This design was run with modified .lib files in place of the original ASAP7 PDK's. Gate delays, capacitances and power were changed (see the excerpt below), so these are not the results of the original ASAP7. The PDK's .lef, .gds and wire RC files are unchanged.

<file path="src/rtl/mmio_io_ctrl.sv">
// mmio_io_ctrl: memory-mapped I/O peripheral for the single-cycle RISC-V system.
// Provides readable LED/HEX registers, debounced push-buttons with sticky
// press-event capture, a free-running cycle counter and an optional interrupt.
//
// Optional feature macro: MMIO_IO_IRQ_EN
//   defined   -> IRQ_MASK register at 0x14, irq = registered |(key_edge & irq_mask)
//   undefined -> irq tied low, 0x14 reads 0 and ignores writes, no mask flops
//
// Register map (word index = addr[4:2]):
//   0x00 LEDS (RW)  0x04 HEX (RW)  0x08 KEY_LEVEL (RO)  0x0C KEY_EDGE (W1C)
//   0x10 TICK (RW)  0x14 IRQ_MASK (RW, optional)  0x18..0x1C unmapped
module mmio_io_ctrl #(
  parameter int LED_W        = 10,
  parameter int NUM_HEX      = 6,
  parameter int KEY_W        = 4,
  parameter int DEBOUNCE_CYC = 250000
) (
  input  logic                 clk,
  input  logic                 reset,
  input  logic                 sel,
  input  logic                 we,
  input  logic [4:0]           addr,
  input  logic [31:0]          wdata,
  output logic [31:0]          rdata,
  input  logic [KEY_W-1:0]     key_n,
  output logic [LED_W-1:0]     leds,
  output logic [4*NUM_HEX-1:0] hex_digits,
  output logic                 irq
);

  localparam int HEX_W = 4 * NUM_HEX;
  localparam int CNT_W = $clog2(DEBOUNCE_CYC);
  localparam logic [CNT_W-1:0] CNT_MAX = CNT_W'(DEBOUNCE_CYC - 1);
  localparam logic [CNT_W-1:0] CNT_ONE = CNT_W'(1);

  typedef enum logic [2:0] {
    REG_LEDS      = 3'd0,
    REG_HEX       = 3'd1,
    REG_KEY_LEVEL = 3'd2,
    REG_KEY_EDGE  = 3'd3,
    REG_TICK      = 3'd4,
    REG_IRQ_MASK  = 3'd5,
    REG_RSVD6     = 3'd6,
    REG_RSVD7     = 3'd7
  } reg_e;

  // Byte-lane bits are not decoded; keep them visibly consumed.
  logic unused_addr_lsb;
  assign unused_addr_lsb = ^addr[1:0];

  reg_e reg_idx;
  logic wr_en;
  assign reg_idx = reg_e'(addr[4:2]);
  assign wr_en   = sel & we;

  // State
  logic [LED_W-1:0] leds_q, leds_d;
  logic [HEX_W-1:0] hex_q, hex_d;
  logic [31:0]      tick_q, tick_d;
  logic [KEY_W-1:0] sync1_q, sync1_d;
  logic [KEY_W-1:0] sync2_q, sync2_d;
  logic [KEY_W-1:0] key_level_q, key_level_d;
  logic [KEY_W-1:0] key_edge_q, key_edge_d;
  logic [CNT_W-1:0] cnt_q [KEY_W];
  logic [CNT_W-1:0] cnt_d [KEY_W];

  logic [KEY_W-1:0] key_pressed;
  logic [KEY_W-1:0] key_rise;
  logic [KEY_W-1:0] key_clr;

  assign key_pressed = ~sync2_q;

  // Software-visible register next-state: LEDS, HEX and TICK.
  always_comb begin
    // NOTE: every variable gets a default before any condition so no latch is inferred.
    leds_d = leds_q;
    hex_d  = hex_q;
    tick_d = tick_q + 32'd1;
    if (wr_en && reg_idx == REG_LEDS) leds_d = wdata[LED_W-1:0];
    if (wr_en && reg_idx == REG_HEX)  hex_d  = wdata[HEX_W-1:0];
    // A loaded value keeps counting, so the first cycle after the write reads wdata+1.
    if (wr_en && reg_idx == REG_TICK) tick_d = wdata + 32'd1;
  end

  // Key path: two-flop synchroniser on the raw active-low buttons.
  always_comb begin
    sync1_d = key_n;
    sync2_d = sync1_q;
  end

  // Per-key debounce counter; level toggles after DEBOUNCE_CYC stable cycles.
  always_comb begin
    // NOTE: always_comb uses blocking '=' so later lines see the values computed above.
    key_level_d = key_level_q;
    for (int i = 0; i < KEY_W; i++) begin
      cnt_d[i] = '0;
      if (key_pressed[i] != key_level_q[i]) begin
        if (cnt_q[i] == CNT_MAX) begin
          key_level_d[i] = ~key_level_q[i];
        end else begin
          cnt_d[i] = cnt_q[i] + CNT_ONE;
        end
      end
    end
  end

  // Sticky press events: rising level sets, W1C clears, set beats clear.
  always_comb begin
    key_rise   = key_level_d & ~key_level_q;
    key_clr    = (wr_en && reg_idx == REG_KEY_EDGE) ? wdata[KEY_W-1:0] : '0;
    key_edge_d = (key_edge_q & ~key_clr) | key_rise;
  end

  // Main state registers.
  always_ff @(posedge clk or negedge reset) begin
    if (!reset) begin
      leds_q      <= '0;
      hex_q       <= '0;
      tick_q      <= '0;
      sync1_q     <= '1;
      sync2_q     <= '1;
      key_level_q <= '0;
      key_edge_q  <= '0;
      // NOTE: the counter array is a handful of flops, not a RAM, so it is reset
      // explicitly; reset must discard any debounce progress in flight.
      for (int i = 0; i < KEY_W; i++) cnt_q[i] <= '0;
    end else begin
      // NOTE: sequential state uses non-blocking '<=' so all flops update together.
      leds_q      <= leds_d;
      hex_q       <= hex_d;
      tick_q      <= tick_d;
      sync1_q     <= sync1_d;
      sync2_q     <= sync2_d;
      key_level_q <= key_level_d;
      key_edge_q  <= key_edge_d;
      for (int i = 0; i < KEY_W; i++) cnt_q[i] <= cnt_d[i];
    end
  end

`ifdef MMIO_IO_IRQ_EN
  logic [KEY_W-1:0] irq_mask_q, irq_mask_d;
  logic             irq_q, irq_d;

  // Interrupt mask write and registered interrupt request.
  always_comb begin
    irq_mask_d = irq_mask_q;
    if (wr_en && reg_idx == REG_IRQ_MASK) irq_mask_d = wdata[KEY_W-1:0];
    irq_d = |(key_edge_q & irq_mask_q);
  end

  // Interrupt state registers.
  always_ff @(posedge clk or negedge reset) begin
    if (!reset) begin
      irq_mask_q <= '0;
      irq_q      <= 1'b0;
    end else begin
      irq_mask_q <= irq_mask_d;
      irq_q      <= irq_d;
    end
  end

  assign irq = irq_q;
`else
  assign irq = 1'b0;
`endif

  // Combinational read mux; the single-cycle CPU consumes rdata in the same cycle.
  always_comb begin
    rdata = '0;
    if (sel) begin
      unique case (reg_idx)
        REG_LEDS:      rdata[LED_W-1:0] = leds_q;
        REG_HEX:       rdata[HEX_W-1:0] = hex_q;
        REG_KEY_LEVEL: rdata[KEY_W-1:0] = key_level_q;
        REG_KEY_EDGE:  rdata[KEY_W-1:0] = key_edge_q;
        REG_TICK:      rdata            = tick_q;
`ifdef MMIO_IO_IRQ_EN
        REG_IRQ_MASK:  rdata[KEY_W-1:0] = irq_mask_q;
`else
        REG_IRQ_MASK:  rdata            = '0;
`endif
        REG_RSVD6:     rdata            = '0;
        REG_RSVD7:     rdata            = '0;
        default:       rdata            = '0;
      endcase
    end
  end

  assign leds       = leds_q;
  assign hex_digits = hex_q;

endmodule

</file>
<file path="config.mk">
export PLATFORM = asap7
export DESIGN_NAME = mmio_io_ctrl
export DESIGN_NICKNAME = d
export VERILOG_FILES = /design/src/rtl/mmio_io_ctrl.sv
export SDC_FILE = /design/constraint.sdc
export NUM_CORES = 1
export LEC_CHECK = 0
export BUFFER_PORTS_ARGS = -buffer_cell BUFx2_ASAP7_75t_R
export CAP_MARGIN = 40
export CORE_UTILIZATION = 59
export CORNER = WC
export CTS_CLUSTER_SIZE = 20
export DETAILED_ROUTE_END_ITERATION = 10
export MAX_ROUTING_LAYER = M5
export PLACE_DENSITY = 0.85
export SLEW_MARGIN = 20
export SYNTH_ARGS = -nofsm -noshare
export SYNTH_HDL_FRONTEND = slang
export SYNTH_SLANG_ARGS = --single-unit
export TNS_END_PERCENT = 5
export WC_NLDM_LIB_FILES = /design/modified/asap7sc7p5t_AO_RVT_SS_nldm_211120.lib /design/modified/asap7sc7p5t_INVBUF_RVT_SS_nldm_220122.lib /design/modified/asap7sc7p5t_OA_RVT_SS_nldm_211120.lib /design/modified/asap7sc7p5t_SIMPLE_RVT_SS_nldm_211120.lib /design/modified/asap7sc7p5t_SEQ_RVT_SS_nldm_220123.lib
</file>
<file path="constraint.sdc">
# times in ps, capacitances in fF
create_clock -name clk -period 700 [get_ports clk]
set_clock_uncertainty 20 [all_clocks]
set_input_delay 140 -clock clk [delete_from_list [all_inputs] [get_ports clk]]
set_output_delay 140 -clock clk [all_outputs]
set_load 0.5 [all_outputs]
</file>
<file path="asap7_excerpts/config.mk">
# Excerpt of asap7/config.mk
# A value set with ?= is a default, which the design's own settings replace.
export DONT_USE_CELLS          = *x1p*_ASAP7* *xp*_ASAP7*
export DONT_USE_CELLS          += SDF* ICG*
export MIN_ROUTING_LAYER       ?= M2
export MIN_CLK_ROUTING_LAYER   ?= M4
export MAX_ROUTING_LAYER       ?= M7
</file>
<file path="asap7_excerpts/tech.lef">
# Excerpt of asap7/lef/asap7_tech_1x_201209.lef
LAYER M2
  TYPE ROUTING ;
  DIRECTION HORIZONTAL ;
  WIDTH 0.018 ;
  PITCH 0.045 0.036 ;
END M2
LAYER M3
  TYPE ROUTING ;
  DIRECTION VERTICAL ;
  PITCH 0.036 ;
  WIDTH 0.018 ;
END M3
LAYER M4
  TYPE ROUTING ;
  DIRECTION HORIZONTAL ;
  PITCH 0.048 ;
  WIDTH 0.024 ;
END M4
LAYER M5
  TYPE ROUTING ;
  DIRECTION VERTICAL ;
  PITCH 0.048 ;
  WIDTH 0.024 ;
END M5
LAYER M6
  TYPE ROUTING ;
  DIRECTION HORIZONTAL ;
  PITCH 0.064 ;
  WIDTH 0.032 ;
END M6
LAYER M7
  TYPE ROUTING ;
  DIRECTION VERTICAL ;
  PITCH 0.064 ;
  WIDTH 0.032 ;
  TYPE ROUTING ;
  DIRECTION VERTICAL ;
END M7
# Excerpt of asap7/lef/asap7sc7p5t_28_R_1x_220121a.lef
SITE asap7sc7p5t
  CLASS CORE ;
  SIZE 0.054 BY 0.270 ;
END asap7sc7p5t
</file>
<file path="asap7_excerpts/setRC.tcl">
# Excerpt of asap7/setRC.tcl
# Resistance in kohm and capacitance in fF, per um of wire. Final timing uses extracted values instead.
set_layer_rc -layer M2 -resistance 4.62311E-02 -capacitance 1.84542E-01
set_layer_rc -layer M3 -resistance 3.63251E-02 -capacitance 1.53955E-01
set_layer_rc -layer M4 -resistance 2.03083E-02 -capacitance 1.89434E-01
set_layer_rc -layer M5 -resistance 1.93005E-02 -capacitance 1.71593E-01
set_layer_rc -layer M6 -resistance 1.18619E-02 -capacitance 1.76146E-01
set_layer_rc -layer M7 -resistance 1.25311E-02 -capacitance 1.47030E-01
set_wire_rc -signal -resistance 3.23151E-02 -capacitance 1.73323E-01
set_wire_rc -clock -resistance 5.13971E-02 -capacitance 1.44549E-01
</file>
<file path="asap7_excerpts/modified/cells.lib">
/* modified .lib (not the original values) */
/* Excerpt of the modified library that the flow read. Cells: for some kinds of gate, the type with
   the most total area after synthesis (run 1). Some cells of the worst setup path after layout (run
   1) are included. Some of that path's arcs have their delay table, with only the index points near
   the path's slews and loads. Of an arc's conditions, only those that set its delay on the path are
   kept. The other tables are samples, cut to their first index points. Units and nominal
   conditions, the same in each file, are given once. Everything else is left out. */
/* /design/modified/asap7sc7p5t_AO_RVT_SS_nldm_211120.lib (modified) */
library (asap7sc7p5t_AO_RVT_SS_nldm_211120) {
  delay_model : table_lookup;
  capacitive_load_unit (1,ff);
  leakage_power_unit : "1pW";
  time_unit : "1ps";
  voltage_unit : "1V";
  nom_voltage : 0.63;
  lu_table_template (delay_template_7x7_x1) {
    variable_1 : input_net_transition;
    variable_2 : total_output_net_capacitance;
  }
  cell (AO21x1_ASAP7_75t_R) {
    area : 0.08748;
    leakage_power () {
      value : 2776.29;
    }
    pin (Y) {
      direction : output;
      function : "(A1 * A2) + (B)";
      timing () {
        related_pin : "A1";
        timing_sense : positive_unate;
        timing_type : combinational;
        cell_rise (delay_template_7x7_x1) {
          index_1 ("5, 10, 20");
          index_2 ("0.72, 1.44");
          values ( \
            "25.021, 30.3453", \
            "26.3014, 31.6289", \
            "28.7779, 34.0706" \
          );
        }
      }
    }
    pin (A1) {
      direction : input;
      capacitance : 0.4682;
    }
    pin (A2) {
      direction : input;
      capacitance : 0.480709;
    }
    pin (B) {
      direction : input;
      capacitance : 0.481518;
    }
  }
}
/* /design/modified/asap7sc7p5t_INVBUF_RVT_SS_nldm_220122.lib (modified) */
library (asap7sc7p5t_INVBUF_RVT_SS_nldm_211120) {
  lu_table_template (delay_template_7x7_x1) {
    variable_1 : input_net_transition;
    variable_2 : total_output_net_capacitance;
  }
  cell (BUFx2_ASAP7_75t_R) {
    area : 0.0729;
    leakage_power () {
      value : 3149.45;
    }
    pin (Y) {
      direction : output;
      function : "A";
      timing () {
        related_pin : "A";
        timing_sense : positive_unate;
        timing_type : combinational;
        cell_fall (delay_template_7x7_x1) {
          index_1 ("5, 10, 20");
          index_2 ("1.44, 2.88, 5.76, 11.52");
          values ( \
            "34.0589, 39.7749, 49.4914, 67.2793", \
            "36.0909, 41.7885, 51.5188, 69.3248", \
            "40.5388, 46.2566, 55.9739, 73.8113" \
          );
        }
      }
    }
    pin (A) {
      direction : input;
      capacitance : 0.47611;
    }
  }
  cell (BUFx3_ASAP7_75t_R) {
    area : 0.08748;
    pin (Y) {
      direction : output;
      function : "A";
      timing () {
        related_pin : "A";
        timing_sense : positive_unate;
        timing_type : combinational;
        cell_rise (delay_template_7x7_x1) {
          index_1 ("10, 20, 40");
          index_2 ("2.88, 5.76, 11.52");
          values ( \
            "33.3868, 41.6328, 57.196", \
            "37.9788, 46.2134, 61.7712", \
            "46.2795, 54.4771, 70.0238" \
          );
        }
      }
    }
    pin (A) {
      direction : input;
      capacitance : 0.552445;
    }
  }
  cell (BUFx6f_ASAP7_75t_R) {
    area : 0.1458;
    pin (Y) {
      direction : output;
      function : "A";
      timing () {
        related_pin : "A";
        timing_sense : positive_unate;
        timing_type : combinational;
        cell_fall (delay_template_7x7_x1) {
          index_1 ("40, 80, 160");
          index_2 ("5.76, 11.52");
          values ( \
            "48.0883, 54.996", \
            "60.8657, 68.1855", \
            "77.7781, 85.6068" \
          );
        }
      }
    }
    pin (A) {
      direction : input;
      capacitance : 1.05209;
    }
  }
  cell (INVx1_ASAP7_75t_R) {
    area : 0.04374;
    leakage_power () {
      value : 1322.39;
    }
    pin (Y) {
      direction : output;
      function : "!A";
      timing () {
        related_pin : "A";
        timing_sense : negative_unate;
        timing_type : combinational;
        cell_rise (delay_template_7x7_x1) {
          index_1 ("5, 10");
          index_2 ("0.72, 1.44, 2.88");
          values ( \
            "12.5194, 18.4254, 30.0872", \
            "14.7489, 20.6956, 32.3708" \
          );
        }
      }
    }
    pin (A) {
      direction : input;
      capacitance : 0.555615;
    }
  }
}
/* /design/modified/asap7sc7p5t_OA_RVT_SS_nldm_211120.lib (modified) */
library (asap7sc7p5t_OA_RVT_SS_nldm_211120) {
  lu_table_template (delay_template_7x7_x1) {
    variable_1 : input_net_transition;
    variable_2 : total_output_net_capacitance;
  }
  cell (OA21x2_ASAP7_75t_R) {
    area : 0.10206;
    pin (Y) {
      direction : output;
      function : "(A1 * B) + (A2 * B)";
      timing () {
        related_pin : "A2";
        timing_sense : positive_unate;
        timing_type : combinational;
        cell_fall (delay_template_7x7_x1) {
          index_1 ("10, 20, 40");
          index_2 ("1.44, 2.88");
          values ( \
            "27.0083, 30.8201", \
            "28.978, 32.7934", \
            "33.4434, 37.2397" \
          );
        }
      }
    }
    pin (A1) {
      direction : input;
      capacitance : 0.420664;
    }
    pin (A2) {
      direction : input;
      capacitance : 0.445198;
    }
    pin (B) {
      direction : input;
      capacitance : 0.435919;
    }
  }
  cell (OAI22x1_ASAP7_75t_R) {
    area : 0.1458;
    leakage_power () {
      value : 3710.06;
    }
    pin (Y) {
      direction : output;
      function : "(!A1 * !A2) + (!B1 * !B2)";
      timing () {
        related_pin : "A2";
        timing_sense : negative_unate;
        timing_type : combinational;
        when : "(!A1 * B1 * !B2)";
        cell_fall (delay_template_7x7_x1) {
          index_1 ("20, 40");
          index_2 ("0.72, 1.44");
          values ( \
            "12.4749, 14.792", \
            "16.1623, 19.2537" \
          );
        }
      }
    }
    pin (A1) {
      direction : input;
      capacitance : 0.808826;
    }
    pin (A2) {
      direction : input;
      capacitance : 0.922328;
    }
    pin (B1) {
      direction : input;
      capacitance : 0.738143;
    }
    pin (B2) {
      direction : input;
      capacitance : 0.851545;
    }
  }
}
/* /design/modified/asap7sc7p5t_SIMPLE_RVT_SS_nldm_211120.lib (modified) */
library (asap7sc7p5t_SIMPLE_RVT_SS_nldm_211120) {
  lu_table_template (delay_template_7x7_x1) {
    variable_1 : input_net_transition;
    variable_2 : total_output_net_capacitance;
  }
  power_lut_template (power_template_7x7_x1) {
    variable_1 : input_transition_time;
    variable_2 : total_output_net_capacitance;
  }
  cell (AND3x1_ASAP7_75t_R) {
    area : 0.08748;
    leakage_power () {
      value : 4387.7;
    }
    pin (Y) {
      direction : output;
      function : "(A * B * C)";
      timing () {
        related_pin : "A";
        timing_sense : positive_unate;
        timing_type : combinational;
        cell_rise (delay_template_7x7_x1) {
          index_1 ("5, 10");
          index_2 ("0.72, 1.44");
          values ( \
            "29.774, 35.1903", \
            "30.8978, 36.2822" \
          );
        }
      }
      internal_power () {
        related_pin : "C";
        rise_power (power_template_7x7_x1) {
          index_1 ("5, 10");
          index_2 ("0.72, 1.44, 2.88");
          values ( \
            "0.106618, 0.11058, 0.114653", \
            "0.104073, 0.107947, 0.112017" \
          );
        }
      }
    }
    pin (A) {
      direction : input;
      capacitance : 0.603535;
    }
    pin (B) {
      direction : input;
      capacitance : 0.562246;
    }
    pin (C) {
      direction : input;
      capacitance : 0.561377;
    }
  }
  cell (NAND2x1_ASAP7_75t_R) {
    area : 0.08748;
    leakage_power () {
      value : 1784.83;
    }
    pin (Y) {
      direction : output;
      function : "(!A) + (!B)";
      timing () {
        related_pin : "A";
        timing_sense : negative_unate;
        timing_type : combinational;
        cell_rise (delay_template_7x7_x1) {
          index_1 ("10, 20, 40, 80");
          index_2 ("1.44, 2.88");
          values ( \
            "18.1291, 26.0342", \
            "21.1015, 29.0068", \
            "27.336, 35.3786", \
            "36.9767, 47.3116" \
          );
        }
      }
      internal_power () {
        related_pin : "B";
        rise_power (power_template_7x7_x1) {
          index_1 ("5, 10");
          index_2 ("0.72, 1.44");
          values ( \
            "0.122319, 0.126145", \
            "0.117295, 0.122086" \
          );
        }
      }
    }
    pin (A) {
      direction : input;
      capacitance : 0.684425;
    }
    pin (B) {
      direction : input;
      capacitance : 0.684089;
    }
  }
  cell (NOR2x1_ASAP7_75t_R) {
    area : 0.08748;
    leakage_power () {
      value : 2745.64;
    }
    pin (Y) {
      direction : output;
      function : "(!A * !B)";
      timing () {
        related_pin : "A";
        timing_sense : negative_unate;
        timing_type : combinational;
        cell_rise (delay_template_7x7_x1) {
          index_1 ("5, 10");
          index_2 ("0.72, 1.44");
          values ( \
            "14.7814, 19.7105", \
            "16.5114, 21.4771" \
          );
        }
      }
    }
    pin (A) {
      direction : input;
      capacitance : 0.930803;
    }
    pin (B) {
      direction : input;
      capacitance : 0.946097;
    }
  }
  cell (OR2x2_ASAP7_75t_R) {
    area : 0.08748;
    pin (Y) {
      direction : output;
      function : "(A) + (B)";
      timing () {
        related_pin : "B";
        timing_sense : positive_unate;
        timing_type : combinational;
        cell_rise (delay_template_7x7_x1) {
          index_1 ("20, 40, 80, 160");
          index_2 ("2.88, 5.76");
          values ( \
            "33.3343, 42.2842", \
            "39.7057, 48.629", \
            "49.6023, 58.6104", \
            "63.4803, 72.7848" \
          );
        }
      }
    }
    pin (A) {
      direction : input;
      capacitance : 0.501416;
    }
    pin (B) {
      direction : input;
      capacitance : 0.51603;
    }
  }
  cell (OR3x1_ASAP7_75t_R) {
    area : 0.08748;
    leakage_power () {
      value : 3172.59;
    }
    pin (Y) {
      direction : output;
      function : "(A) + (B) + (C)";
    }
    pin (A) {
      direction : input;
      capacitance : 0.58213;
    }
    pin (B) {
      direction : input;
      capacitance : 0.541557;
    }
    pin (C) {
      direction : input;
      capacitance : 0.542109;
    }
  }
  cell (TIEHIx1_ASAP7_75t_R) {
    area : 0.04374;
    leakage_power () {
      value : 2.35861;
    }
    pin (H) {
      direction : output;
      function : "1";
    }
  }
  cell (XOR2x2_ASAP7_75t_R) {
    area : 0.16038;
    leakage_power () {
      value : 5496.86;
    }
    pin (Y) {
      direction : output;
      function : "(A * !B) + (!A * B)";
      timing () {
        related_pin : "A";
        timing_sense : positive_unate;
        timing_type : combinational;
        when : "!B";
        cell_rise (delay_template_7x7_x1) {
          index_1 ("5, 10");
          index_2 ("1.44, 2.88");
          values ( \
            "25.2693, 29.94", \
            "26.3836, 31.0442" \
          );
        }
      }
    }
    pin (A) {
      direction : input;
      capacitance : 0.754057;
    }
    pin (B) {
      direction : input;
      capacitance : 0.802029;
    }
  }
}
/* /design/modified/asap7sc7p5t_SEQ_RVT_SS_nldm_220123.lib (modified) */
library (asap7sc7p5t_SEQ_RVT_SS_nldm_220123) {
  lu_table_template (delay_template_7x7) {
    variable_1 : input_net_transition;
    variable_2 : total_output_net_capacitance;
  }
  power_lut_template (passive_power_template_7x1) {
    variable_1 : input_transition_time;
  }
  cell (DFFASRHQNx1_ASAP7_75t_R) {
    area : 0.37908;
    leakage_power () {
      value : 10131.1;
    }
    pin (QN) {
      direction : output;
      function : "IQN";
      timing () {
        related_pin : "CLK";
        timing_sense : non_unate;
        timing_type : rising_edge;
        cell_rise (delay_template_7x7) {
          index_1 ("5, 10, 20");
          index_2 ("0.72, 1.44");
          values ( \
            "62.5912, 69.3398", \
            "64.1201, 70.8808", \
            "67.2063, 73.9735" \
          );
        }
      }
    }
    pin (CLK) {
      direction : input;
      capacitance : 0.455681;
      internal_power () {
        when : "(!D * !RESETN * !SETN * !QN)";
        rise_power (passive_power_template_7x1) {
          index_1 ("5, 10");
          values ( \
            "0.214391, 0.212803" \
          );
        }
      }
    }
    pin (D) {
      direction : input;
      capacitance : 0.554202;
    }
    pin (RESETN) {
      direction : input;
      capacitance : 0.739226;
    }
    pin (SETN) {
      direction : input;
      capacitance : 1.07773;
    }
    ff (IQN,IQNN) {
      clear : "!SETN";
      clocked_on : "CLK";
      next_state : "!D";
      preset : "!RESETN";
    }
  }
}
</file>
The following results are with the modified .lib, not the original.
## The excerpt's cells in the synthesized netlist (run 1)

Instances and area:

| cell type | number | area of all instances (um2) |
|---|---|---|
| DFFASRHQNx1 | 154 | 58.378 |
| NAND2x1 | 89 | 7.786 |
| AND3x1 | 72 | 6.299 |
| AO21x1 | 60 | 5.249 |
| NOR2x1 | 45 | 3.937 |
| BUFx2 | 48 | 3.499 |
| OAI22x1 | 24 | 3.499 |
| OR3x1 | 39 | 3.412 |
| INVx1 | 74 | 3.237 |
| XOR2x2 | 20 | 3.208 |
| OA21x2 | 30 | 3.062 |
| OR2x2 | 22 | 1.925 |
| BUFx3 | 9 | 0.787 |
| BUFx6f | 1 | 0.146 |
| TIEHIx1 | 1 | 0.044 |
| other types (25) | 197 | 22.337 |
| total | 885 | 126.802 |

## Cell delays on the worst setup path of the routed design (run 1)

Extracted parasitics: loads include the wires, and delays are computed at the effective capacitance, not at the whole load.

| start of the path | value |
|---|---|
| kind | input to output |
| arrival at the input port | 140.0 ps |

Arcs:

| cell type | pins | transitions | wire delay to the input (ps) | input transition (ps) | output load (fF) | arc delay (ps) | output arrival (ps) |
|---|---|---|---|---|---|---|---|
| BUFx2 | A->Y | fall->fall | 0.1 | 0.2 | 9.21 | 57.4 | 197.5 |
| BUFx6f | A->Y | fall->fall | 1.7 | 68.7 | 10.16 | 62.3 | 261.5 |
| NAND2x1 | A->Y | fall->rise | 0.8 | 33.8 | 1.72 | 26.9 | 289.2 |
| BUFx3 | A->Y | rise->rise | 0.1 | 39.2 | 7.89 | 59.3 | 348.5 |
| OR2x2 | B->Y | rise->rise | 0.8 | 55.5 | 4.31 | 47.8 | 397.1 |
| OAI22x1 | A2->Y | rise->fall | 0.5 | 36.5 | 0.72 | 15.5 | 413.1 |
| OA21x2 | A2->Y | fall->fall | 0.1 | 19.8 | 1.61 | 29.3 | 442.5 |
| BUFx2 | A->Y | fall->fall | 0.4 | 13.6 | 0.63 | 34.5 | 477.3 |

| end of the path | value |
|---|---|
| data arrival time | 477.4 ps |
| required time | 540.0 ps |
| slack | 62.6 ps |

The following results are with the modified .lib, not the original.
==> results of run 1 <==
synthesized netlist by cell type, types with 2 or more instances:
library cell  number  area (um2)
OAI22x1           24       3.499
OR5x1             13       1.516
AND3x1            72       6.299
BUFx2             48       3.499
NOR3x1             2      0.3208
NAND2x1           89       7.786
OA21x2            30       3.062
OR4x1             15       1.531
AND4x1            27       2.756
AO32x1             7      0.8165
DFFASRHQNx1      154       58.38
OR2x2             22       1.925
XNOR2x2           13       2.085
AO221x1            2      0.2916
NAND3x1            4      0.6415
NOR2x1            45       3.937
INVx1             74       3.237
XOR2x2            20       3.208
AND2x2            63       5.511
OA31x2             3      0.6561
AO21x1            60       5.249
OAI21x1           16       1.866
AO31x2             3      0.6998
OR3x1             39       3.412
AOI21x1            8      0.9331
BUFx3              9      0.7873
AOI22x1            2      0.2916
AND5x1             8      0.9331
OA22x2             2      0.2916
kinds of logic (layout without fill, tap and decap cells):
family                 after synthesis  in the layout  synth area share (%)
flip-flops                         154            154                 46.04
XOR/XNOR                            33             33                 4.174
other                                2            155               0.06899
buffers and inverters              134            242                 6.198
AND/OR/NAND/NOR                    400            400                 28.95
AO/OA/AOI/OAI                      162            162                 14.57
power breakdown:
part	switching, uW	total, uW	internal (uW)
Combinational	65.1	165	97.9
Sequential	29.1	215	186
Clock	80.5	189	108
area by class of cell:
class / instances / area, um2
inverter: 75 / 3.310
multi-input combinational: 595 / 60.48
tap: 108 / 3.149
sequential: 154 / 58.38
clock inverter: 8 / 0.9040
timing repair buffer: 135 / 10.48
clock buffer: 24 / 4.491
fill: 1059 / 65.39
tie: 155 / 6.780
stage by stage:
stage	util [%]	area [um2]	cells	setup WS, ps	hold slack, ps
6_report	69.35	148.0	1254	62.64	7.361
5_1_grt	69.35	148.0	1254	52.48	1.265
4_1_cts	69.15	147.5	1248	66.44	1.639
3_5_place_dp	66.48	141.8	1212	47.64	42.11
3_3_place_gp	66.37	141.6	1210	50.65	41.61
2_1_floorplan	-	133.5	1038	83.95	40.56
per-layer routing:
| layer | vias to the layer above | track usage, % |
|---|---|---|
| M7 | - | - |
| M2 | 4980 | 25.55 |
| M4 | 86 | 2.719 |
| M3 | 661 | 22.64 |
| M5 | 0 | 2.512 |
| M1 | 3359 | - |
| M6 | 0 | - |
path summary, 6_finish.rpt:
check | slack, ps | endpoint | depth (start not counted) | start
worst max-delay path | 63 | rdata[1] | 8 | addr[2]
min in group clk | 12 | tick_q[21] | 3 | wdata[21]
worst max register to register | 154 | cnt_q[71] | 6 | cnt_q[54]
worst min-delay path | 7 | hex_digits[0] | 1 | reset
max in group asynchronous | 460 | cnt_q[40] | 2 | reset
worst min register to register | 37 | sync2_q[3] | 1 | sync1_q[3]
worst max-delay path: cells and delay by family:
kind,cells,cell delay (ps)
buffers and inverters,4,213
and+or+nand+nor,2,75
AOI/OAI and AO/OA,2,45
registers in the layout (all words and copies together) (netlist names):
name         count
cnt_q           72
tick_q          32
hex_digits      24
leds            10
key_edge_q       4
key_level_q      4
sync1_q          4
sync2_q          4
cell usage in the layout, fill, tap and decap left out, types with 4 or more instances in the layout:
cell type and count:
AND4x1 27, BUFx6f 4, BUFx2 120, OR4x1 15, INVx1 74, XOR2x2 20
AO21x1 60, NAND3x1 4, OAI21x1 16, AND3x1 72, OR3x1 39, DFFASRHQNx1 154
OA21x2 30, INVx3 5, AOI21x1 8, TIEHIx1 154, AO32x1 7, OAI22x1 24
NOR2x1 45, AND2x2 63, BUFx10 16, BUFx3 11, OR5x1 13, NAND2x1 89
AND5x1 8, XNOR2x2 13, OR2x2 22
==> flow_results.org, run 1 <==
** Route
- M2 Wirelength :: 865 um
- Total M3 wirelength after detailed routing :: ~1300 um
- For this block, the routed nets add up to 2480 um of wire.
- First-iteration detailed-routing DRC count :: between 200 and 300
- The detail route stage leaves a number of antenna-violating nets equal to 0.
- Total via count after detailed routing :: just over 9,000
- Using the TritonRoute via totals, the vias-per-cell ratio works out to just over 7.
- Uppermost layer routed :: M5
- Before antenna repair, the detailed router went through 6 iterations.
- The routed design uses around 270 um of M4 wire.
- DRC violations left :: 0
- Dividing the detail-routed wire length by the instance count gives 1.978 um.

** Critical path
- Data arrival time at the worst-slack endpoint :: between 400 and 500 ps
- Category of the worst setup path launch point :: input pin
- Dominant cell type by count on the critical path :: BUFx2
- Worst-path maximum fanout :: 12
- Classification of the worst setup path :: in2out
- Crit end category :: primary output
- Data on the critical path is required at its endpoint by 540 ps.
- Worst stage delay on the critical path :: about 62 ps
- Traced cell by cell, the critical path runs through BUFx2 > BUFx6f > NAND2x1 > BUFx3 > OR2x2 > OAI22x1 > OA21x2 > BUFx2.
- For this design, the slowest cell found on the critical path is BUFx6f.

** STA
- Final Slew Violations :: 0
- For this run, the top clock speed supported by timing is between 1.5 and 2 GHz.
- Final period util :: around nine tenths
- Remaining max-slew budget at the tightest pin :: ~34%
- Setup violations remaining at the end of the flow were counted as 0.
- Worst-Margin Slew :: about 210 ps
- Subtracting the final worst setup slack from the clock period gives about 640 ps.
- Final Hold Fails :: 0
- Setup repair after global routing missed its margin :: false
- Fin Setup TNS :: 0 ps

** Clock network
- CTS H-Tree Depth :: 4
- Bufs on Longest Clock Path :: 2
- TritonCTS buffer count :: 17
- Once the clock tree was built, the setup fixing pass inserted 0 buffers.
- CTS Root Cell :: BUFx4
- Clock-pin slew on the worst setup and hold paths :: 29 ps
- Clock latency on the worst-skew pair :: between 150 and 200 ps
- TritonCTS built the clock tree.
- CTS saw around 150 sinks.
- Number of gates resized after CTS :: 0
- In this run, post-CTS hold repair placed 4 buffers.

** Global routing
- Across every metal layer, demand over resource in global routing totals between 10 and 15%.
- Entering global routing, the biggest net connects 60 pins.
- Via count of the first global-routing pass :: around 8,300
- The first global-routing pass estimated roughly 4000 um of wire.
- After global routing the overflow that remains totals 0.

** Power and ir drop
- The design draws roughly 570 uW.
- Maximum resistive drop on vdd :: a little over 2 mV
- Cell Pwr Density :: about 3800 nW/um2
- Leakage power :: 3.113 uW

** Die
- Number of placed I/O pins :: approximately 110
- The floorplan step set the die height to 16.66 um.
- The die covers 277.6 um2.
- The initial utilization of the core area, before any placement, comes to between 50% and 60%.
- Core region area :: 213.4 um2
- The die is around 17 um wide.
- The floorplan has 54 rows.

** Placed design
- Routability congestion estimate from global placement :: ~0.63
- During placement, the flow inserted port buffers numbering between 100 and 150.
- Detailed placement finished with a half-perimeter wire length of approximately 1800 um.

** Synthesis
- Sequential fraction of the synthesis area :: about 46%
- The mapped netlist covers between 100 and 150 um2.
- Post-synthesis instance total :: 885
- Of all flip-flops after synthesis, the portion carrying an async set or reset was 100.0%.
- Count of cell types in the netlist :: 40
- Number of warning messages in the yosys log :: 1
- In this run, synthesis produced a sequential element count of around 150.
- Mean Syn Cell Area :: between 0.1 and 0.15 um2
- The most used flip-flop cell after synthesis is DFFASRHQNx1.

** Cells and area
- Count of antenna diodes in the layout :: 0
- In the final design database the tool counted 1,178 nets.
- Of the cells placed in the final design, the portion with a size suffix greater than 1 is around 29%.
- Layout area overhead :: 16.70%

** Flow run
- Max-cap violations in this run came to 0.

** Run status
- The flow ran to the end, and the final reports show no timing, DRC or antenna violations.

** Hold path
- Type of the worst min-delay path :: in2async
No activity file was read; power rests on OpenSTA's default activity.
==> inputs of run 2 (changes only) <==
--- a/config.mk
+++ b/config.mk
@@ -7,6 +7,7 @@
 export LEC_CHECK = 0
 export BUFFER_PORTS_ARGS = -buffer_cell BUFx2_ASAP7_75t_R
 export CAP_MARGIN = 40
+export CORE_MARGIN = 2
 export CORE_UTILIZATION = 59
 export CORNER = WC
 export CTS_CLUSTER_SIZE = 20
The following results are with the modified .lib, not the original.
==> flow_results.org, run 2 (same netlist as run 1, synthesis figures left out) <==
** Route
- After detailed routing, the average wire length per cell comes to ~2.1 um.
- Count of TritonRoute iterations in the first routing pass :: 4
- In this run the remaining antenna-violating nets after routing total 0.
- Overall routed net length :: approximately 2600 um
- DRC violations left :: 0
- Vias/cell :: 7.199
- Total M3 wirelength after detailed routing :: approximately 1200 um
- In this run, the number of DRC markers left after iteration 0 of detailed routing was 199.
- Total via count after detailed routing :: 9,020
- Wire segments on M4 add up to around 340 um in the final route.
- For this block, wires on M2 add up to between 900 and 1000 um.

** Cells and area
- In the final layout, flip-flops and latches occupy between 50 and 60 um2.
- Number of nets in the final layout :: about 1,200
- Multi-input combinational cell area :: about 60 um2
- Number of flip-flops under the largest register name :: between 70 and 80
- Count of fill cells added during filler insertion :: 1,033
- For this run, the share of the core covered by cells in the final layout is between 70% and 80%.
- In the layout the commonest cells are DFFASRHQNx1, TIEHIx1, BUFx2.
- Counting flops per register, the top entry is cnt_q.
- The repair_antennas step left the layout with diodes totalling 0.
- In the final layout, the share of cells above drive strength 1 is 28.68%.
- From synthesis to final layout, the design area changed by 16.66%.

** Hold path
- The worst hold path passes through 3 cells.
- The worst hold path begins at wdata[21].
- The path with the worst hold slack has its endpoint at tick_q[21].
- In this run the worst hold path is classified as in2reg.

** Critical path
- The critical path is of the in2out type.
- Data arrival time at the worst-slack endpoint :: ~480 ps
- Required @ worst endpoint :: 540 ps
- Counting cells, the worst reg-to-reg path comes to 6.
- Worst stage delay on the critical path :: 110 ps
- Crit end category :: primary output
- Broken down by cell family, the worst path's largest delay share belongs to simple AND/OR/NAND/NOR gates.
- The critical path goes through BUFx2 > BUFx3 > NAND2x1 > OR3x1 > OAI22x1 > BUFx2.
- The startpoint identified for the worst register-to-register timing path is cnt_q[36].
- Master of the slowest instance on the critical path :: OR3x1
- The number of buffers and inverters on the critical path is 3.
- The endpoint identified for the worst register-to-register timing path is cnt_q[53].
- Dominant cell type by count on the critical path :: BUFx2
- Setup slack on the worst reg-to-reg path comes out at about 160 ps.
- The worst setup path is launched from an input pin.
- Of all nets on the critical path, the largest fanout is 18.

** Placed design
- Routability-driven placement finished with a final weighted congestion of 0.6591.
- Count of buffers from port buffering :: approximately 110
- Summed over all nets, the half-perimeter wirelength after detailed placement is 1934 um.

** STA
- After layout, the worst path uses 91.05% of the clock period.
- Maximum frequency from static timing analysis :: ~1.6 GHz
- Final Slew Violations :: 0
- The worst path in the final design needs a cycle of around 640 ps, including I/O delays and setup.
- In the final timing run, aggregate negative setup slack is 0 ps.
- Setup repair after global routing left no endpoint under its margin.
- Final Hold Fails :: 0
- Final Setup Violations :: 0
- Headroom to the max-slew limit came out at between 30 and 40%.
- Worst-Margin Slew :: approximately 200 ps

** Die
- Measured along the y axis, the die boundary spans around 19 um.
- Standard-cell rows :: 53
- Die extent in x :: about 19 um
- Pin placement for this block handled about 110 I/O pins.
- Core region area :: 208.6 um2
- Die Footprint :: approximately 350 um2
- Initial Util :: 60.78%

** Clock network
- CTS Root Cell :: BUFx4
- CTS sink cnt :: around 150
- Bufs on Longest Clock Path :: 2
- Clock latency on the worst-skew pair :: 155 ps
- CTS built an H-tree with a depth of 4.
- TritonCTS clock tree :: built
- Clock-pin slew on the worst setup and hold paths :: about 29 ps
- TritonCTS buffer count :: 17
- Once the clock tree was built, the setup fixing pass inserted 0 buffers.
- Number of gates resized after CTS :: 0

** Power and ir drop
- Net switching is between 30% and 40% of the power.
- Sequential group share of total power :: between 30% and 40%
- Clock power share :: about a third
- Total net switching power :: 171.7 uW
- Cell Pwr Density :: 3825 nW/um2
- Relative contribution of combinational cells to total power :: slightly below 30%
- Maximum resistive drop on vdd :: 1.451 mV
- Summing internal, switching and leakage power gives about 570 uW.
- The internal portion of the total power is ~390 uW.
- Summed over all cells, the static leakage comes to roughly 3.1 uW.

** Global routing
- Overflow after GRT :: 0
- Via count of the first global-routing pass :: between 8,000 and 9,000
- Entering global routing, the biggest net connects between 70 and 80 pins.
- Across every metal layer, demand over resource in global routing totals a little under an eighth.
- Wire length of the first global-routing pass :: a little over 4000 um

** Flow run
- Maxcap violations :: 0

** Run status
- The run finished with clean final reports.
==> run 2: final cells by class <==
| class | instances | area share, % |
|---|---|---|
| tie | 155 | 4.583 |
| clock inverter | 5 | 0.2760 |
| multi-input combinational | 595 | 40.88 |
| timing repair buffer | 139 | 7.402 |
| tap | 106 | 2.089 |
| inverter | 75 | 2.237 |
| clock buffer | 24 | 3.065 |
| sequential | 154 | 39.46 |
==> run 2: power groups by stage <==
stage          logic (uW)  registers [uW]  clock network (uW)
6_report              166             215                 184
5_1_grt               174             217                 192
4_1_cts               166             215                 185
3_5_place_dp          165             218                   0
3_3_place_gp          163             218                   0
2_1_floorplan         137             213                   0
==> run 2: worst reg2reg max path, stage delays in order, from the launching register on <==
cell and delay [ps]:
DFFASRHQNx1 98, OR5x1 94, OR5x1 93, OR4x1 79, OR4x1 66, XOR2x2 41, AND2x2 25
==> run 2: metal layers <==
layer	GRT usage, %	part of all wire (%)
M7	-	0
M6	-	0
M5	2.827	4.1
M4	2.682	13
M3	17.36	48
M2	21.13	35
==> run 2: worst max path at each step <==
| stage | start | endpoint | slack [ps] | cells after the start |
|---|---|---|---|---|
| after floorplan | addr[4] | rdata[26] | 84 | 6 |
| after global placement | addr[2] | rdata[16] | 68 | 6 |
| after detailed placement | addr[2] | rdata[22] | 64 | 6 |
| after CTS | addr[2] | rdata[16] | 64 | 6 |
| after global routing | addr[2] | rdata[13] | 51 | 6 |
| final | addr[2] | rdata[13] | 63 | 6 |
==> run 2: timing repair <==
action / 4_1_cts / 5_1_grt
endpoints found under the hold margin: 4 / 6
endpoints found under the setup margin: 0 / 0
hold buffers: 4 / 6
==> run 2: through the flow <==
step                cells  cell area, um2  hold slack [ps]  setup slack (ps)
floorplan            1038           133.5            40.56             83.95
CTS                  1247           147.5           0.6036             63.68
global route         1253           147.9           0.7997             50.87
detailed placement   1214           142.3            42.36             63.74
global placement     1214           142.3            40.89             68.23
finish               1253           147.9            8.159             62.63
==> inputs of run 3 (changes only) <==
--- a/config.mk
+++ b/config.mk
@@ -7,8 +7,10 @@
 export LEC_CHECK = 0
 export BUFFER_PORTS_ARGS = -buffer_cell BUFx2_ASAP7_75t_R
 export CAP_MARGIN = 40
+export CELL_PAD_IN_SITES_DETAIL_PLACEMENT = 0
+export CELL_PAD_IN_SITES_GLOBAL_PLACEMENT = 1
 export CORE_MARGIN = 2
-export CORE_UTILIZATION = 59
+export CORE_UTILIZATION = 48
 export CORNER = WC
 export CTS_CLUSTER_SIZE = 20
 export DETAILED_ROUTE_END_ITERATION = 10
The following results are with the modified .lib, not the original.
==> flow_results.org, run 3 (same netlist as run 1, synthesis figures left out) <==
** STA
- Worst-Margin Slew :: around 230 ps
- Fin Setup TNS :: 0 ps
- Final Setup Violations :: 0
- The count of final max-slew check failures came to 0.
- Timing would allow up to around 1.6 GHz.
- The worst path in the final design needs a cycle of 624.4 ps, including I/O delays and setup.
- Remaining max-slew budget at the tightest pin :: approximately 29%
- Smallest setup slack after layout :: 75.65 ps
- Final Hold Fails :: 0
- Setup repair after global routing missed its margin :: false
- Of the available clock period, the critical path in the final layout requires between 80% and 90%.
- Hold is met by 8.998 ps.

** Die
- Core region area :: 258.1 um2
- The floorplan step set the die height to a little over 20 um.
- Pin placement for this block handled roughly 110 I/O pins.
- In this run the horizontal extent of the chip is slightly above 20 um.
- Die Footprint :: 410.2 um2
- For this configuration, the core starts out at a cell density of 49.14%.
- Standard-cell rows :: 59

** Route
- For this run, design rule violations remaining after detail routing come to 0.
- For this run, the detailed router's first-pass iteration total came to 6.
- In the detailed route, the total length drawn on M4 is approximately 260 um.
- Using the TritonRoute via totals, the vias-per-cell ratio works out to approximately 7.
- After detailed routing, the average wire length per cell comes to around 2.1 um.
- For this block, the via count after detailed routing is 8,927.
- M2 Wirelength :: about 1000 um
- Total M3 wirelength after detailed routing :: between 1000 and 1500 um
- First-iteration detailed-routing DRC count :: 245
- Final antenna-violating net count :: 0
- Overall routed net length :: 2634 um

** Cells and area
- The repair_antennas step left the layout with diodes totalling 0.
- Layout area overhead :: 16.74%
- Count of fill cells added during filler insertion :: around 1,400
- For this run, the share of the core covered by cells in the final layout is roughly 57%.
- The library cells used most frequently in the layout, excluding fill and tap cells, are DFFASRHQNx1, TIEHIx1, BUFx2.
- Most flop-heavy register :: cnt_q
- The post-route netlist has roughly 29% of its cells at a drive strength greater than 1.
- Number of flip-flops under the largest register name :: about 70
- Number of nets in the final layout :: 1,179

** Clock network
- CTS sink cnt :: approximately 150
- The clock passes through at most 2 buffers.
- After clock tree synthesis, the clock-pin slew on the worst setup and hold paths is roughly 30 ps.
- TritonCTS built the clock tree.
- Clock latency on the worst-skew pair, taken at its later pin, is between 150 and 200 ps.
- TritonCTS buffer count :: 17
- The H-tree was split into 4 levels.
- CTS placed an instance of BUFx4 at the clock tree root.

** Global routing
- The first global-routing pass estimated around 4200 um of wire.
- Via count of the first global-routing pass :: a little over 8,000
- Overflow after GRT :: 0
- Entering global routing, the biggest net connects 62 pins.
- GRT Util Overall :: about a tenth

** Placed design
- Port buffering added 108 buffers.
- Routability congestion estimate from global placement :: between 0.6 and 0.7
- HPWL after detailed placement :: 1974 um
- At the placement stage, the worst setup path has a slack of roughly 64 ps.

** Critical path
- STA classifies the critical path startpoint as an input pin.
- Data arrival time at the worst-slack endpoint :: approximately 460 ps
- Of all nets on the critical path, the largest fanout is 23.
- For the worst setup path, the data required time is between 500 and 600 ps.
- Crit end category :: primary output
- Classification of the worst setup path :: in2out

** Power and ir drop
- Cell Pwr Density :: approximately 3800 nW/um2
- The completed layout was analyzed and its total power is between 500 and 600 uW.
- Maximum resistive drop on vdd :: around 1.8 mV
- Summed over all cells, the static leakage comes to approximately 3.1 uW.

** Run status
- Outcome :: finished, final reports clean

** Hold path
- The path class of the tightest hold or removal check is in2reg.

** Flow run
- Max-cap violations in this run came to 0.
run 3: cell count changes in the layout (fill, tap and decap cells not counted):
cell    before  now
INVx3        4    3
BUFx2      119  123
BUFx3       14   12
BUFx6f       7    5
run 3: worst paths after layout:
check,to,slack (ps),cells past startpoint,from
worst max-delay path,rdata[24],76,6,addr[4]
worst min-delay path,tick_q[21],9,3,wdata[21]
worst max register to register,cnt_q[71],156,6,cnt_q[54]
worst min register to register,sync2_q[1],39,1,sync1_q[1]
max in group asynchronous,sync1_q[2],423,3,reset
min in group asynchronous,tick_q[30],21,2,reset
run 3: routing by layer:
layer	vias to the layer above	share of wire (%)	global-route usage, %
M5	0	4.9	2.687
M1	3360	-	-
M2	4951	38	17.98
M7	-	0	-
M3	523	47	14.96
M6	0	0	-
M4	93	10	2.296
run 3: layout make-up:
type                    count  area [um2]  share of cell area, %
tie cells                 155       6.780                  4.580
inverters                  75       3.310                  2.236
clock inverters             4      0.3353                 0.2265
flip-flops and latches    154       58.38                  39.44
repair buffers            136       10.56                  7.131
clock buffers              27       4.753                  3.211
multi-input cells         595       60.48                  40.85
well taps                 118       3.441                  2.324
run 3: what timing repair did:
action	4_1_cts	5_1_grt
endpoints found under the hold margin	7	5
resized for setup	0	0
setup buffers	0	0
hold buffers	6	5
run 3: where the power goes:
| group | switching (uW) | internal (uW) | total (uW) |
|---|---|---|---|
| logic | 65.5 | 98.0 | 166 |
| registers | 28.5 | 186 | 215 |
| clock network | 76.7 | 110 | 187 |
| total | 171 | 394 | 567 |
run 3: worst max-delay path, stage by stage:
cell    delay (ps)
BUFx2           37
INVx3           56
OR4x1           41
BUFx3           89
NOR2x1          39
BUFx2           47
run 3: metrics by stage:
stage,cells,instance area [um2]
after floorplan,1038,133.5
after global placement,1222,142.1
after detailed placement,1222,142.1
after CTS,1259,147.7
after global routing,1264,148.0
final,1264,148.0
